**src/rtl/seq_pkg.sv**
```systemverilog
// rtl/seq_pkg.sv - shared state type, widths and patterns for sequence generators/detectors
package seq_pkg;

  typedef enum logic [1:0] {
    IDLE  = 2'd0,
    SHIFT = 2'd1,
    DONE  = 2'd2
  } gen_state_t;

  localparam int SEQ_PAT_W = 4;
  localparam int SEQ_CNT_W = 4;

  localparam logic [SEQ_PAT_W-1:0] PAT_1001 = 4'b1001;

endpackage

```
**src/rtl/seq_piso.sv**
```systemverilog
// rtl/seq_piso.sv - loadable parallel-in/serial-out register, MSB first
module seq_piso #(
  parameter int W = 4
) (
  input  logic         clk,
  input  logic         reset,
  input  logic         load,
  input  logic [W-1:0] data,
  input  logic         shift,
  output logic         sout
);

  logic [W-1:0] sr;

  // Rotating rather than shifting lets repeated sends recirculate without a reload.
  always_ff @(posedge clk or posedge reset) begin
    if (reset) begin
      sr <= '0;
    end else if (load) begin
      sr <= data;
    end else if (shift) begin
      sr <= {sr[W-2:0], sr[W-1]};
    end
  end

  assign sout = sr[W-1];

endmodule

```
**src/rtl/sequence_generator.sv**
```systemverilog
// rtl/sequence_generator.sv - MSB-first pattern serializer; SEQ_GEN_REPEAT_EN enables repeat_cnt
module sequence_generator
  import seq_pkg::*;
#(
  parameter int PAT_W = SEQ_PAT_W,
  parameter int CNT_W = SEQ_CNT_W
) (
  input  logic             clk,
  input  logic             reset,
  input  logic             start,
  input  logic [PAT_W-1:0] pattern,
  input  logic [CNT_W-1:0] repeat_cnt,
  output logic             ready,
  output logic             out,
  output logic             out_valid,
  output logic             done
);

  localparam int IDX_W = $clog2(PAT_W);

  gen_state_t       state, state_n;
  logic [IDX_W-1:0] bit_idx;
  logic             last_out;
  logic             piso_load, piso_shift, piso_bit;
  logic             more_reps, accept, emit, wrap;
  logic             out_n, out_valid_n, done_n, ready_n;

  // The MSB goes straight to out on acceptance, so the register starts one bit ahead.
  seq_piso #(.W(PAT_W)) u_piso (
    .clk   (clk),
    .reset (reset),
    .load  (piso_load),
    .data  ({pattern[PAT_W-2:0], pattern[PAT_W-1]}),
    .shift (piso_shift),
    .sout  (piso_bit)
  );

  assign accept = start && ready && (state == IDLE);
  assign wrap   = (state == SHIFT) && last_out && more_reps;
  assign emit   = (state == SHIFT) && (!last_out || more_reps);

`ifdef SEQ_GEN_REPEAT_EN
  logic [CNT_W-1:0] reps_left;

  always_ff @(posedge clk or posedge reset) begin
    if (reset) begin
      reps_left <= '0;
    end else if (accept) begin
      reps_left <= repeat_cnt;
    end else if (wrap) begin
      reps_left <= reps_left - CNT_W'(1);
    end
  end

  assign more_reps = (reps_left != '0);
`else
  logic unused_repeat;
  assign unused_repeat = ^repeat_cnt;
  assign more_reps     = 1'b0;
`endif

  always_ff @(posedge clk or posedge reset) begin
    if (reset) begin
      state <= IDLE;
    end else begin
      state <= state_n;
    end
  end

  always_comb begin
    state_n = state;
    case (state)
      IDLE:    if (accept) state_n = SHIFT;
      SHIFT:   if (last_out && !more_reps) state_n = DONE;
      DONE:    state_n = IDLE;
      default: state_n = IDLE;
    endcase
  end

  always_comb begin
    out_n       = 1'b0;
    out_valid_n = 1'b0;
    done_n      = 1'b0;
    ready_n     = 1'b0;
    piso_load   = accept;
    piso_shift  = emit;
    case (state)
      IDLE: begin
        ready_n = !accept;
        if (accept) begin
          out_n       = pattern[PAT_W-1];
          out_valid_n = 1'b1;
        end
      end
      SHIFT: begin
        if (emit) begin
          out_n       = piso_bit;
          out_valid_n = 1'b1;
        end else begin
          done_n = 1'b1;
        end
      end
      default: ready_n = 1'b1;
    endcase
  end

  // last_out marks that the bit currently on out is bit 0 of the pattern.
  always_ff @(posedge clk or posedge reset) begin
    if (reset) begin
      ready     <= 1'b1;
      out       <= 1'b0;
      out_valid <= 1'b0;
      done      <= 1'b0;
      bit_idx   <= '0;
      last_out  <= 1'b0;
    end else begin
      ready     <= ready_n;
      out       <= out_n;
      out_valid <= out_valid_n;
      done      <= done_n;
      if (accept || wrap) begin
        bit_idx  <= IDX_W'(PAT_W - 2);
        last_out <= 1'b0;
      end else if (emit) begin
        bit_idx  <= bit_idx - IDX_W'(1);
        last_out <= (bit_idx == '0);
      end
    end
  end

endmodule

```
**config.mk**
```make
export PLATFORM = ihp-sg13g2
export DESIGN_NAME = sequence_generator
export DESIGN_NICKNAME = d
export VERILOG_FILES = /design/src/rtl/seq_pkg.sv /design/src/rtl/seq_piso.sv /design/src/rtl/sequence_generator.sv
export SDC_FILE = /design/constraint.sdc
export NUM_CORES = 1
export LEC_CHECK = 0
export BUFFER_PORTS_ARGS = -buffer_cell sg13g2_buf_2
export CORE_AREA = 25 25 88 91
export DETAILED_ROUTE_END_ITERATION = 7
export DIE_AREA = 0 0 113 116
export PLACE_DENSITY_LB_ADDON = 0.3
export RECOVER_POWER = 100
export SLEW_MARGIN = 25
export SYNTH_ARGS = -nofsm -noshare
export SYNTH_HDL_FRONTEND = slang
export SYNTH_SLANG_ARGS = --single-unit
```
**constraint.sdc**
```tcl
create_clock -name clk -period 1.4 [get_ports clk]
set_input_delay 0.42 -clock clk [delete_from_list [all_inputs] [get_ports clk]]
set_output_delay 0.42 -clock clk [all_outputs]
set_load 0.01 [all_outputs]
```
# Word-level counts from Yosys, hierarchy flattened
# Cells that the tools add are included.
dict set report word_totals {
  regBits 13
  elab_cells 39
}
dict set report op_classes {
  n_addsub 1
  n_eq_ne 3
  n_mux 18
  reduce_logical 9
}
# op count
set ops {}
lappend ops {{$mux W1} 8}
lappend ops {{$mux W2} 4}
lappend ops {{$mux W4} 2}
lappend ops {{$pmux W1 S2} 3}
lappend ops {{$logic_not A2 Y1} 2}
lappend ops {{$ne A2 B2 Y1 const B} 2}
lappend ops {{$pmux W2 S2} 1}
lappend ops {{$logic_and A1 B1 Y1} 3}
lappend ops {{$eq A2 B1 Y1 const B} 1}
lappend ops {{$logic_not A1 Y1} 2}
lappend ops {{$reduce_and A2 Y1} 1}
lappend ops {{$reduce_bool A2 Y1} 1}
lappend ops {{$sub A2 B1 Y2 const B} 1}

# Depth between registers and ports, before layout
# Gate-level depths: netlist (run 1).
dict set report logic_depth {
  depth_word 4
  ltp_mapped 4
  depth_no_buf 3
}

# Hierarchy
# From an unflattened synthesis (run 1), not the netlist that was laid out.
dict set report unflattened {
  cells_unflattened 49
  hier_area_um2 1027.0
}
# module instances cells_each area_per_inst_um2 seq_area_each_um2
set by_module_without_submodules {}
lappend by_module_without_submodules {sequence_generator 1 36 680.4 440.9}
lappend by_module_without_submodules {seq_piso 1 13 346.6 196.0}

# Least setup slack after synthesis (run 1)
# No wires, ideal clock.
dict set report synth_timing {
  path_type {input to register}
  start {input start}
  end {register out}
  t_arrival_ps 783
  path_slack_ps 502
  cell_stages 3
  n_path_buf 0
  cell_sequence {nor2b_2 -> and3_1 -> or2_2}
}
dict set report synth_via {
  elab_chain_len 4
}
# element line
set synth_lines {}
lappend synth_lines {{start, declared} sequence_generator.sv:10} ;# input logic start,
lappend synth_lines {{$logic_and A1 B1 Y1 (2 in a row)} sequence_generator.sv:38} ;# assign accept = start && ready && (state == IDLE);
lappend synth_lines {{$mux W1} sequence_generator.sv:90} ;# if (accept) begin
lappend synth_lines {{$pmux W1 S2} sequence_generator.sv:87} ;# case (state)
lappend synth_lines {{named net out_n} sequence_generator.sv:26} ;# logic out_n, out_valid_n, done_n, ready_n;
lappend synth_lines {{end signal, assigned} sequence_generator.sv:118} ;# out <= out_n;
lappend synth_lines {{end, declared} sequence_generator.sv:14} ;# output logic out,
# The timed path passes the listed nets, and every way through them passes these cells.
# A chain may end at the register's enable or synchronous reset.

# Final worst setup path (run 1)
dict set report layout_timing {
  start {input start}
  end {register u_piso.sr[1]}
}
dict set report layout_via {
  elab_chain_len 3
}
# element line
set layout_lines {}
lappend layout_lines {{$logic_and A1 B1 Y1 (*) (2 in a row)} sequence_generator.sv:38}
lappend layout_lines {{$mux W4 / $reduce_bool A2 Y1 (equally long branches)} -}
lappend layout_lines {{end signal, assigned} seq_piso.sv:20} ;# sr <= data;
lappend layout_lines {{end signal, assigned} seq_piso.sv:22} ;# sr <= {sr[W-2:0], sr[W-1]};
lappend layout_lines {{end, declared} seq_piso.sv:13} ;# logic [W-1:0] sr;
# Mark *: on every way between the ends. The rest lies on a longest branch, timed or not.

==> tab_implementation.tex, run 1 <==
\begin{tabular}{lr}
\hline
Metric & Value \\
\hline
\multicolumn{2}{l}{\textbf{Status}} \\
\quad Status & completed \\
\multicolumn{2}{l}{\textbf{Global route}} \\
\quad Metal3 routing resource usage after global routing & 3.14\% \\
\quad Wire length of the first global-routing pass & 2650 um \\
\quad Metal4 track utilization from global routing & 0\% \\
\quad Number of antenna violations at the first check in global routing & 0 \\
\quad Sum of overflow across all layers after global routing & 0 \\
\quad GRT Resource Usage Total & $\sim$1.9\% \\
\quad Most Crowded Layer GR & Metal2 \\
\quad Largest net degree at the start of global routing & 9 \\
\quad Metal2 Usage GRT & 4.61\% \\
\quad Via count of the first global-routing pass & 448 \\
\multicolumn{2}{l}{\textbf{Route}} \\
\quad DRC violations left & 0 \\
\quad Number of search-and-repair iterations in the first detailed-routing pass & 4 \\
\quad Metal2 wire length & 910 um \\
\quad Vias per Instance & 5.66 \\
\quad Metal4 Wirelength & 0 um \\
\quad Vias post-DR & around 420 \\
\quad Wirelength, routed & 1680 um \\
\quad Detailed Route Iter0 Violations & 37 \\
\quad Antenna viol nets, final & 0 \\
\quad Final routed wire length divided by cell count & 22.7 um \\
\quad Amount of wire on Metal3 after detailed routing & 772 um \\
\multicolumn{2}{l}{\textbf{Timing}} \\
\quad Max-fanout violation count & 0 \\
\quad Portion of the clock cycle consumed by the worst path in the final layout & 71.8\% \\
\quad Setup tns final & 0 ps \\
\quad Worst Tran Pin Value & 312 ps \\
\quad Setup slack of the critical path after layout & 395 ps \\
\quad Minimum clock period after layout & 1010 ps \\
\quad Max Fclk & 0.995 GHz \\
\quad Worst slew margin relative to its limit & 87.5\% \\
\quad Final setup violation count & 0 \\
\quad Largest clock skew in the final design & 7.47 ps \\
\quad RSZ-0062 raised after global routing & false \\
\quad Final Slew Violations & 0 \\
\quad Final hold viol count & 0 \\
\multicolumn{2}{l}{\textbf{Floorplan}} \\
\quad DIE WIDTH & 113 um \\
\quad Core ar. & roughly 0.0040 mm2 \\
\quad Initial cell density of the core & 27.1\% \\
\quad Number of ports placed on the die boundary & 15 \\
\quad Row count & 17 \\
\quad Die Footprint & 0.0131 mm2 \\
\quad Die Span Y & 116 um \\
\quad Tapcells inserted & 0 \\
\multicolumn{2}{l}{\textbf{Clocking}} \\
\quad Maximum count of clock buffers along a single path & 2 \\
\quad Number of clock buffers inserted by TritonCTS & 3 \\
\quad TritonCTS clock tree & done \\
\quad CTS Root Cell & sg13g2\_buf\_2 \\
\quad Number of hold buffers added after CTS & 0 \\
\quad Setup Fix Bufs, Post-CTS & 0 \\
\quad Clock insertion delay at the later pin of the skew report & 170 ps \\
\quad Reg clk slew, reported paths & 80 ps \\
\quad Clock tree sinks & 13 \\
\quad CTS H-Tree Depth & 1 \\
\quad PostCTS Resize Cnt & 0 \\
\multicolumn{2}{l}{\textbf{Synthesis}} \\
\quad Register area share after synthesis & roughly three fifths \\
\quad Total of flip-flops plus latches after synthesis & 13 \\
\quad Gate count after technology mapping & 59 \\
\quad Number of nets in the synthesized netlist & 70 \\
\quad Combined area of all synthesized cells & 0.00109 mm2 \\
\quad Leading cell types by total area after synthesis & sg13g2\_dfrbpq\_1 (59\%), sg13g2\_a22oi\_1 (6.0\%), sg13g2\_o21ai\_1 (5.8\%) \\
\quad Post-synthesis cell type with the largest combined area & sg13g2\_dfrbpq\_1 \\
\quad Share of the synthesized area in the top cell type & 58.5\% \\
\quad Count of unique library cells instantiated by Yosys & 20 \\
\quad Yosys warns & 1 \\
\quad Mean instance size in the synthesized netlist & 18.5 um2 \\
\multicolumn{2}{l}{\textbf{Critical path}} \\
\quad Standard cell with the maximum stage delay on the critical path & sg13g2\_nor2b\_1 \\
\quad Launch instance of the worst register-to-register path & last\_out \\
\quad Depth of the critical timing path with buffers and inverters included & 4 \\
\quad Worst r2r path cells & 4 \\
\quad Data arrival time of the critical path & 1070 ps \\
\quad Crit Path Max Fanout & 8 \\
\quad Internal reg-to-reg setup slack & 500 ps \\
\quad Startpoint types & input pin \\
\quad CP endpoint kind & flop \\
\quad Worst endpoint required time & 1460 ps \\
\quad Cells traversed along the worst timing path & buf\_2 -> nor2b\_1 -> and2\_1 -> a22oi\_1 \\
\quad Worst R2R End & u\_piso.sr[0] \\
\quad Startpoint-to-endpoint class of the critical path & input pin to flop \\
\quad Critical path's top delay family & simple AND/OR/NAND/NOR gates \\
\quad Buffers \& Inverters on Critical Path & 1 \\
\quad Largest stage delay on the critical path & 280 ps \\
\multicolumn{2}{l}{\textbf{Job}} \\
\quad Max-cap violation count & 0 \\
\multicolumn{2}{l}{\textbf{Placement}} \\
\quad Final estimated routing congestion in global placement & $\sim$0.48 \\
\quad DPL Wire Length & between 1000 and 1500 um \\
\quad Placement Setup Slack & 356 ps \\
\quad Input/output buffers & 10 \\
\multicolumn{2}{l}{\textbf{Worst hold path}} \\
\quad Worst hold endpoint & bit\_idx[0] \\
\quad Start point of the worst min-delay path & bit\_idx[0] \\
\quad Type of the tightest min-delay check & flop to flop \\
\quad Hold depth & 2 \\
\multicolumn{2}{l}{\textbf{Power}} \\
\quad Post-route total power & 1.28 mW \\
\quad Max IR drop VDD & around 2600 uV \\
\quad Power per standard cell area & 1090 mW/mm2 \\
\quad Pleak & 179 nW \\
\multicolumn{2}{l}{\textbf{Finish}} \\
\quad Number of fill cells & 281 \\
\quad Fraction of layout cells with a size suffix above 1 & 17.6\% \\
\quad Final Net Count & 86 \\
\quad Antenna diode count & 0 \\
\quad Area growth, synth to finish & 8.67\% \\
\hline
\end{tabular}
worst min-delay path, cell delays in order, from the launching register on:
cell and delay, ps:
sg13g2_dfrbpq_1 200, sg13g2_o21ai_1 40, sg13g2_a21oi_1 50
metrics by stage:
step | hold slack, ps | instances | instance area (um2) | utilization [%]
after floorplan | 276 | 59 | 1090 | -
after global placement | 288 | 70 | 1160 | 29.0
after detailed placement | 295 | 70 | 1160 | 29.0
after CTS | 317 | 74 | 1200 | 29.9
after global routing | 338 | 74 | 1180 | 29.5
final | 313 | 74 | 1180 | 29.5
cells by family (layout without fill, tap and decap cells):
logic type      count (synthesis)  after routing  synth area share (%)
simple gates                   21             21                  19.7
compound gates                 16             16                  14.8
flops                          13             13                  58.5
buf+inv                         9             24                  7.00
how the worst max path moves through the flow:
stage / from / endpoint / slack (ps)
finish: start / u_piso.sr[1] / 390
global route: start / u_piso.sr[1] / 350
CTS: ready / ready / 460
detailed placement: start / u_piso.sr[1] / 360
global placement: start / u_piso.sr[2] / 360
floorplan: start / out / 500
layout make-up:
type,count,area [um2],share of cell area (%)
inverters,7,38.1,3.22
clock buffers,3,27.2,2.30
repair buffers,13,105,8.90
multi-input cells,37,370,31.3
clock inverters,1,5.44,0.460
flip-flops and latches,13,637,53.8
cells in the mapped netlist, drive strengths merged:
cell type,number
buf,2
nor2,5
nor2b,5
a221oi,1
a21oi,2
or3,2
and2,1
nand2,1
dfrbpq,13
a22oi,6
and3,2
inv,7
o21ai,7
nand3,1
or2,3
nand2b,1
metal layers:
| metal | vias to the layer above | part of all wire (%) |
|---|---|---|
| Metal5 | - | 0 |
| Metal4 | 0 | 0 |
| Metal3 | 0 | 46 |
| Metal1 | 240 | - |
| Metal2 | 179 | 54 |
cells in the final DEF (no fill, tap or decap):
cell             count
sg13g2_nor2b_2       1
sg13g2_inv_1         8
sg13g2_nand2_1       1
sg13g2_buf_2         9
sg13g2_nor2_1        4
sg13g2_or3_1         2
sg13g2_or2_2         1
sg13g2_a22oi_1       6
sg13g2_a221oi_1      1
sg13g2_nor2b_1       4
sg13g2_nand2b_2      1
sg13g2_nand3_1       1
sg13g2_buf_1         7
sg13g2_dfrbpq_1     13
sg13g2_o21ai_1       7
sg13g2_and3_1        2
sg13g2_and2_1        1
sg13g2_a21oi_1       2
sg13g2_nor2_2        1
sg13g2_or2_1         2
sequential cells by signal, summed over array words and instances (netlist names):
register and flops:
state 2, done 1, ready 1, bit_idx 2, last_out 1, out_valid 1
out 1, u_piso.sr 4
report_power, final:
| part | switching, mW | internal (mW) | total, mW |
|---|---|---|---|
| clock network | 0.0746 | 0.0453 | 0.120 |
| logic | 0.201 | 0.168 | 0.369 |
| registers | 0.0563 | 0.738 | 0.794 |
Power figures use the tool's default switching activity.
==> run 2: changes to the inputs <==
Settings changed: ABC_AREA set to 1.
Clock period 1.4 ns to 0.9 ns, I/O delays scaled along.
==> run 2 against run 1 <==
Flip-flop and latch count stayed put. Global-route usage hardly changed. Critical path depth is 2 higher. Critical path type is now flop to flop. Sequential share of layout area is 0.66 points higher. Die area stayed put.
==> tab_implementation.tex, run 2 <==
\begin{tabular}{lr}
\hline
Metric & Value \\
\hline
\multicolumn{2}{l}{\textbf{Power}} \\
\quad Switching part of the total & 25.0\% (-0.86 points) \\
\quad Relative contribution of combinational cells to total power & 27.4\% (-1.4 points) \\
\quad Power Internal & 1.45 mW (+53\%) \\
\quad Clock share of power & 9.7\% (+0.3 points) \\
\quad Max IR drop VDD & 6820 uV (+160\%) \\
\quad Net switching component of the power & 484 uW (+46\%) \\
\quad Power per standard cell area & 1650 mW/mm2 (+52\%) \\
\quad Fraction of power consumed by sequential logic & 62.9\% (+1.0 points) \\
\quad Pleak & 180 nW (+0.17\%) \\
\multicolumn{2}{l}{\textbf{Synthesis}} \\
\quad Mean instance size in the synthesized netlist & 17.6 um2 (-4.5\%) \\
\quad Leading cell types by total area after synthesis & sg13g2\_dfrbpq\_1 (61\%), sg13g2\_nand2\_1 (7.0\%), sg13g2\_nand3\_1 (7.0\%) \\
\quad Post-synthesis cell type with the largest combined area & sg13g2\_dfrbpq\_1 \\
\quad Combined area of all synthesized cells & 0.00104 mm2 (-4.5\%) \\
\quad Most frequent cells after synthesis & sg13g2\_dfrbpq\_1 (13), sg13g2\_nand2\_1 (10), sg13g2\_nand3\_1 (8) \\
\quad Register area share after synthesis & 61.3\% (+2.7 points) \\
\quad Share of the synthesized area in the top cell type & 61.3\% (+2.7 points) \\
\quad Gate count after technology mapping & 59 (unchanged) \\
\quad Yosys warns & 1 (unchanged) \\
\quad Most instantiated library cell after synthesis & sg13g2\_dfrbpq\_1 \\
\quad Total of flip-flops plus latches after synthesis & 13 (unchanged) \\
\quad Number of nets in the synthesized netlist & 70 (unchanged) \\
\quad Main flop type after synthesis & sg13g2\_dfrbpq\_1 \\
\quad Count of unique library cells instantiated by Yosys & 15 (-25\%) \\
\multicolumn{2}{l}{\textbf{Clocking}} \\
\quad TritonCTS clock tree & done \\
\quad CTS H-Tree Depth & 1 (unchanged) \\
\quad PostCTS Resize Cnt & 0 (unchanged) \\
\quad Number of hold buffers added after CTS & 0 (unchanged) \\
\quad Setup Fix Bufs, Post-CTS & 0 (unchanged) \\
\quad Maximum count of clock buffers along a single path & 2 (unchanged) \\
\quad CTS Root Cell & sg13g2\_buf\_2 \\
\quad Reg clk slew, reported paths & 70 ps (about the same) \\
\quad Clock insertion delay at the later pin of the skew report & 170 ps (about the same) \\
\quad Clock tree sinks & 13 (unchanged) \\
\quad Number of clock buffers inserted by TritonCTS & 3 (unchanged) \\
\multicolumn{2}{l}{\textbf{Floorplan}} \\
\quad Initial cell density of the core & 25.9\% (-1.2 points) \\
\quad Core ar. & 0.00401 mm2 (unchanged) \\
\quad Row count & 17 (unchanged) \\
\quad Number of ports placed on the die boundary & 15 (unchanged) \\
\quad Die Footprint & 0.0131 mm2 (unchanged) \\
\quad Die Span Y & 116 um (unchanged) \\
\quad Tapcells inserted & 0 (unchanged) \\
\quad DIE WIDTH & 113 um (unchanged) \\
\multicolumn{2}{l}{\textbf{Critical path}} \\
\quad Internal reg-to-reg setup slack & 100 ps (-400 ps) \\
\quad CP endpoint kind & flop \\
\quad Startpoint types & flop \\
\quad Launch instance of the worst register-to-register path & state[0] \\
\quad Worst R2R End & u\_piso.sr[0] \\
\quad Startpoint-to-endpoint class of the critical path & flop to flop \\
\quad Crit Path Max Fanout & 8 (unchanged) \\
\quad Data arrival time of the critical path & 860 ps (-210 ps) \\
\quad Worst endpoint required time & 960 ps (-500 ps) \\
\quad Worst r2r path cells & 6 (+2) \\
\multicolumn{2}{l}{\textbf{Status}} \\
\quad Status & completed \\
\multicolumn{2}{l}{\textbf{Timing}} \\
\quad Minimum clock period after layout & 797 ps \\
\quad Worst slew margin relative to its limit & 90.9\% (+3.4 points) \\
\quad Worst Tran Pin Value & 227 ps (-85.2 ps) \\
\quad RSZ-0062 raised after global routing & false \\
\quad Max-fanout violation count & 0 (unchanged) \\
\quad Largest clock skew in the final design & 0.194 ps (-7.28 ps) \\
\quad Setup slack of the critical path after layout & 103 ps (-291 ps) \\
\quad Final Slew Violations & 0 (unchanged) \\
\quad Max Fclk & 1.26 GHz \\
\quad Portion of the clock cycle consumed by the worst path in the final layout & 88.5\% \\
\quad Final hold viol count & 0 (unchanged) \\
\quad Setup tns final & 0 ps (unchanged) \\
\quad Final setup violation count & 0 (unchanged) \\
\multicolumn{2}{l}{\textbf{Finish}} \\
\quad Number of fill cells & 283 (+0.71\%) \\
\quad Largest registers & u\_piso.sr x4, bit\_idx x2, state x2 \\
\quad Fraction of layout cells with a size suffix above 1 & 26.3\% (+8.7 points) \\
\quad Antenna diode count & 0 (unchanged) \\
\quad Area growth, synth to finish & 12.7\% \\
\quad Highest-count cells in the layout ignoring fill and taps & sg13g2\_dfrbpq\_1 (12), sg13g2\_nand2\_1 (10), sg13g2\_buf\_2 (10) \\
\quad Largest register FFs & 4 (unchanged) \\
\quad Final Net Count & 88 (+2.3\%) \\
\quad Register name with the most flops & u\_piso.sr \\
\quad Most frequent standard cell in the layout excluding fill and tap cells & sg13g2\_dfrbpq\_1 \\
\quad Final standard cell area without fillers & 0.00117 mm2 (-0.92\%) \\
\multicolumn{2}{l}{\textbf{Route}} \\
\quad Amount of wire on Metal3 after detailed routing & 729 um (-5.6\%) \\
\quad Metal4 Wirelength & 0 um (unchanged) \\
\quad Detailed Route Iter0 Violations & 8 (-78\%) \\
\quad Metal2 wire length & 844 um (-7.3\%) \\
\quad Number of search-and-repair iterations in the first detailed-routing pass & 2 (-2) \\
\quad Vias post-DR & 394 (-6.0\%) \\
\quad Vias per Instance & 5.18 (-8.4\%) \\
\quad DRC violations left & 0 (unchanged) \\
\quad Wirelength, routed & 1570 um (-6.5\%) \\
\quad Antenna viol nets, final & 0 (unchanged) \\
\quad Final routed wire length divided by cell count & 20.7 um (-8.9\%) \\
\multicolumn{2}{l}{\textbf{Global route}} \\
\quad GRT Resource Usage Total & 1.86\% (-0.047 points) \\
\quad Largest net degree at the start of global routing & 9 (unchanged) \\
\quad Number of antenna violations at the first check in global routing & 0 (unchanged) \\
\quad Via count of the first global-routing pass & 415 (-7.4\%) \\
\quad Sum of overflow across all layers after global routing & 0 (unchanged) \\
\quad Wire length of the first global-routing pass & 2520 um (-4.9\%) \\
\multicolumn{2}{l}{\textbf{Placement}} \\
\quad Placement Setup Slack & 46.5 ps (-309 ps) \\
\quad Input/output buffers & 10 (unchanged) \\
\quad DPL Wire Length & 1270 um (-4.6\%) \\
\quad Final estimated routing congestion in global placement & 0.471 (-2.3\%) \\
\quad Placement-stage cell area & 0.00115 mm2 (-1.4\%) \\
\multicolumn{2}{l}{\textbf{Job}} \\
\quad Max-cap violation count & 0 (unchanged) \\
\multicolumn{2}{l}{\textbf{Worst hold path}} \\
\quad Type of the tightest min-delay check & input pin to flop \\
\quad Worst hold endpoint & out\_valid \\
\quad Hold depth & 3 (+1) \\
\quad Start point of the worst min-delay path & start \\
\hline
\end{tabular}
==> run 2: changes by cell type in the layout (fill, tap and decap cells not counted), moves of 6 or more <==
| cell | previous run | this run |
|---|---|---|
| sg13g2_a22oi_1 | 6 | 0 |
| sg13g2_nand2_1 | 1 | 10 |
| sg13g2_nand3_1 | 1 | 8 |
| sg13g2_o21ai_1 | 7 | 0 |
==> run 2: worst max-delay path by stage <==
stage | from | endpoint | slack (ps) | cells after the start
global placement | start | u_piso.sr[0] | 50 | 6
finish | state[0] | u_piso.sr[0] | 100 | 6
CTS | state[1] | u_piso.sr[0] | 60 | 6
floorplan | start | u_piso.sr[2] | 220 | 5
detailed placement | start | u_piso.sr[0] | 50 | 6
global route | state[0] | u_piso.sr[0] | 10 | 6
==> run 2: worst max-delay path, cell delays in order (launching register included) <==
cell             delay (ps)
sg13g2_dfrbpq_1         220
sg13g2_nor2_2            70
sg13g2_nand3_1          100
sg13g2_buf_2            140
sg13g2_nor2b_1           70
sg13g2_nor2_1            50
sg13g2_nand2_1           30
==> run 2: kinds of logic after synthesis <==
kind of cell | count (synthesis) | synth area share, %
simple gates | 33 | 28.4
compound gates | 5 | 4.36
flops | 13 | 61.3
buf+inv | 8 | 5.93
==> run 2: power by group through the flow <==
stage / Clock [mW] / Combinational (mW) / Sequential, mW
after floorplan: 0 / 0.402 / 1.23
final: 0.187 / 0.531 / 1.22
after global placement: 0 / 0.551 / 1.23
after global routing: 0.219 / 0.616 / 1.23
after detailed placement: 0 / 0.566 / 1.24
after CTS: 0.190 / 0.566 / 1.22
==> run 2: area by class of cell <==
type                    count  area, um2  area share (%)
multi-input cells          38        341            29.1
clock inverters             1       5.44           0.464
clock buffers               3       27.2            2.32
repair buffers             14        114            9.75
flip-flops and latches     13        639            54.5
inverters                   7       45.4            3.87
==> run 2: metrics by stage <==
stage                     hold slack, ps  cells  power (mW)  util [%]
after global routing                 276     76        2.07      29.2
after CTS                            284     76        1.98      29.5
after global placement               289     72        1.78      28.6
after floorplan                      275     59        1.64         -
final                                281     76        1.94      29.2
after detailed placement             291     72        1.80      28.6
==> run 2: routing by layer <==
layer	share of wire (%)	GRT usage [%]
Metal2	54	4.47
Metal3	46	3.08
Metal4	0	0
Metal5	0	0
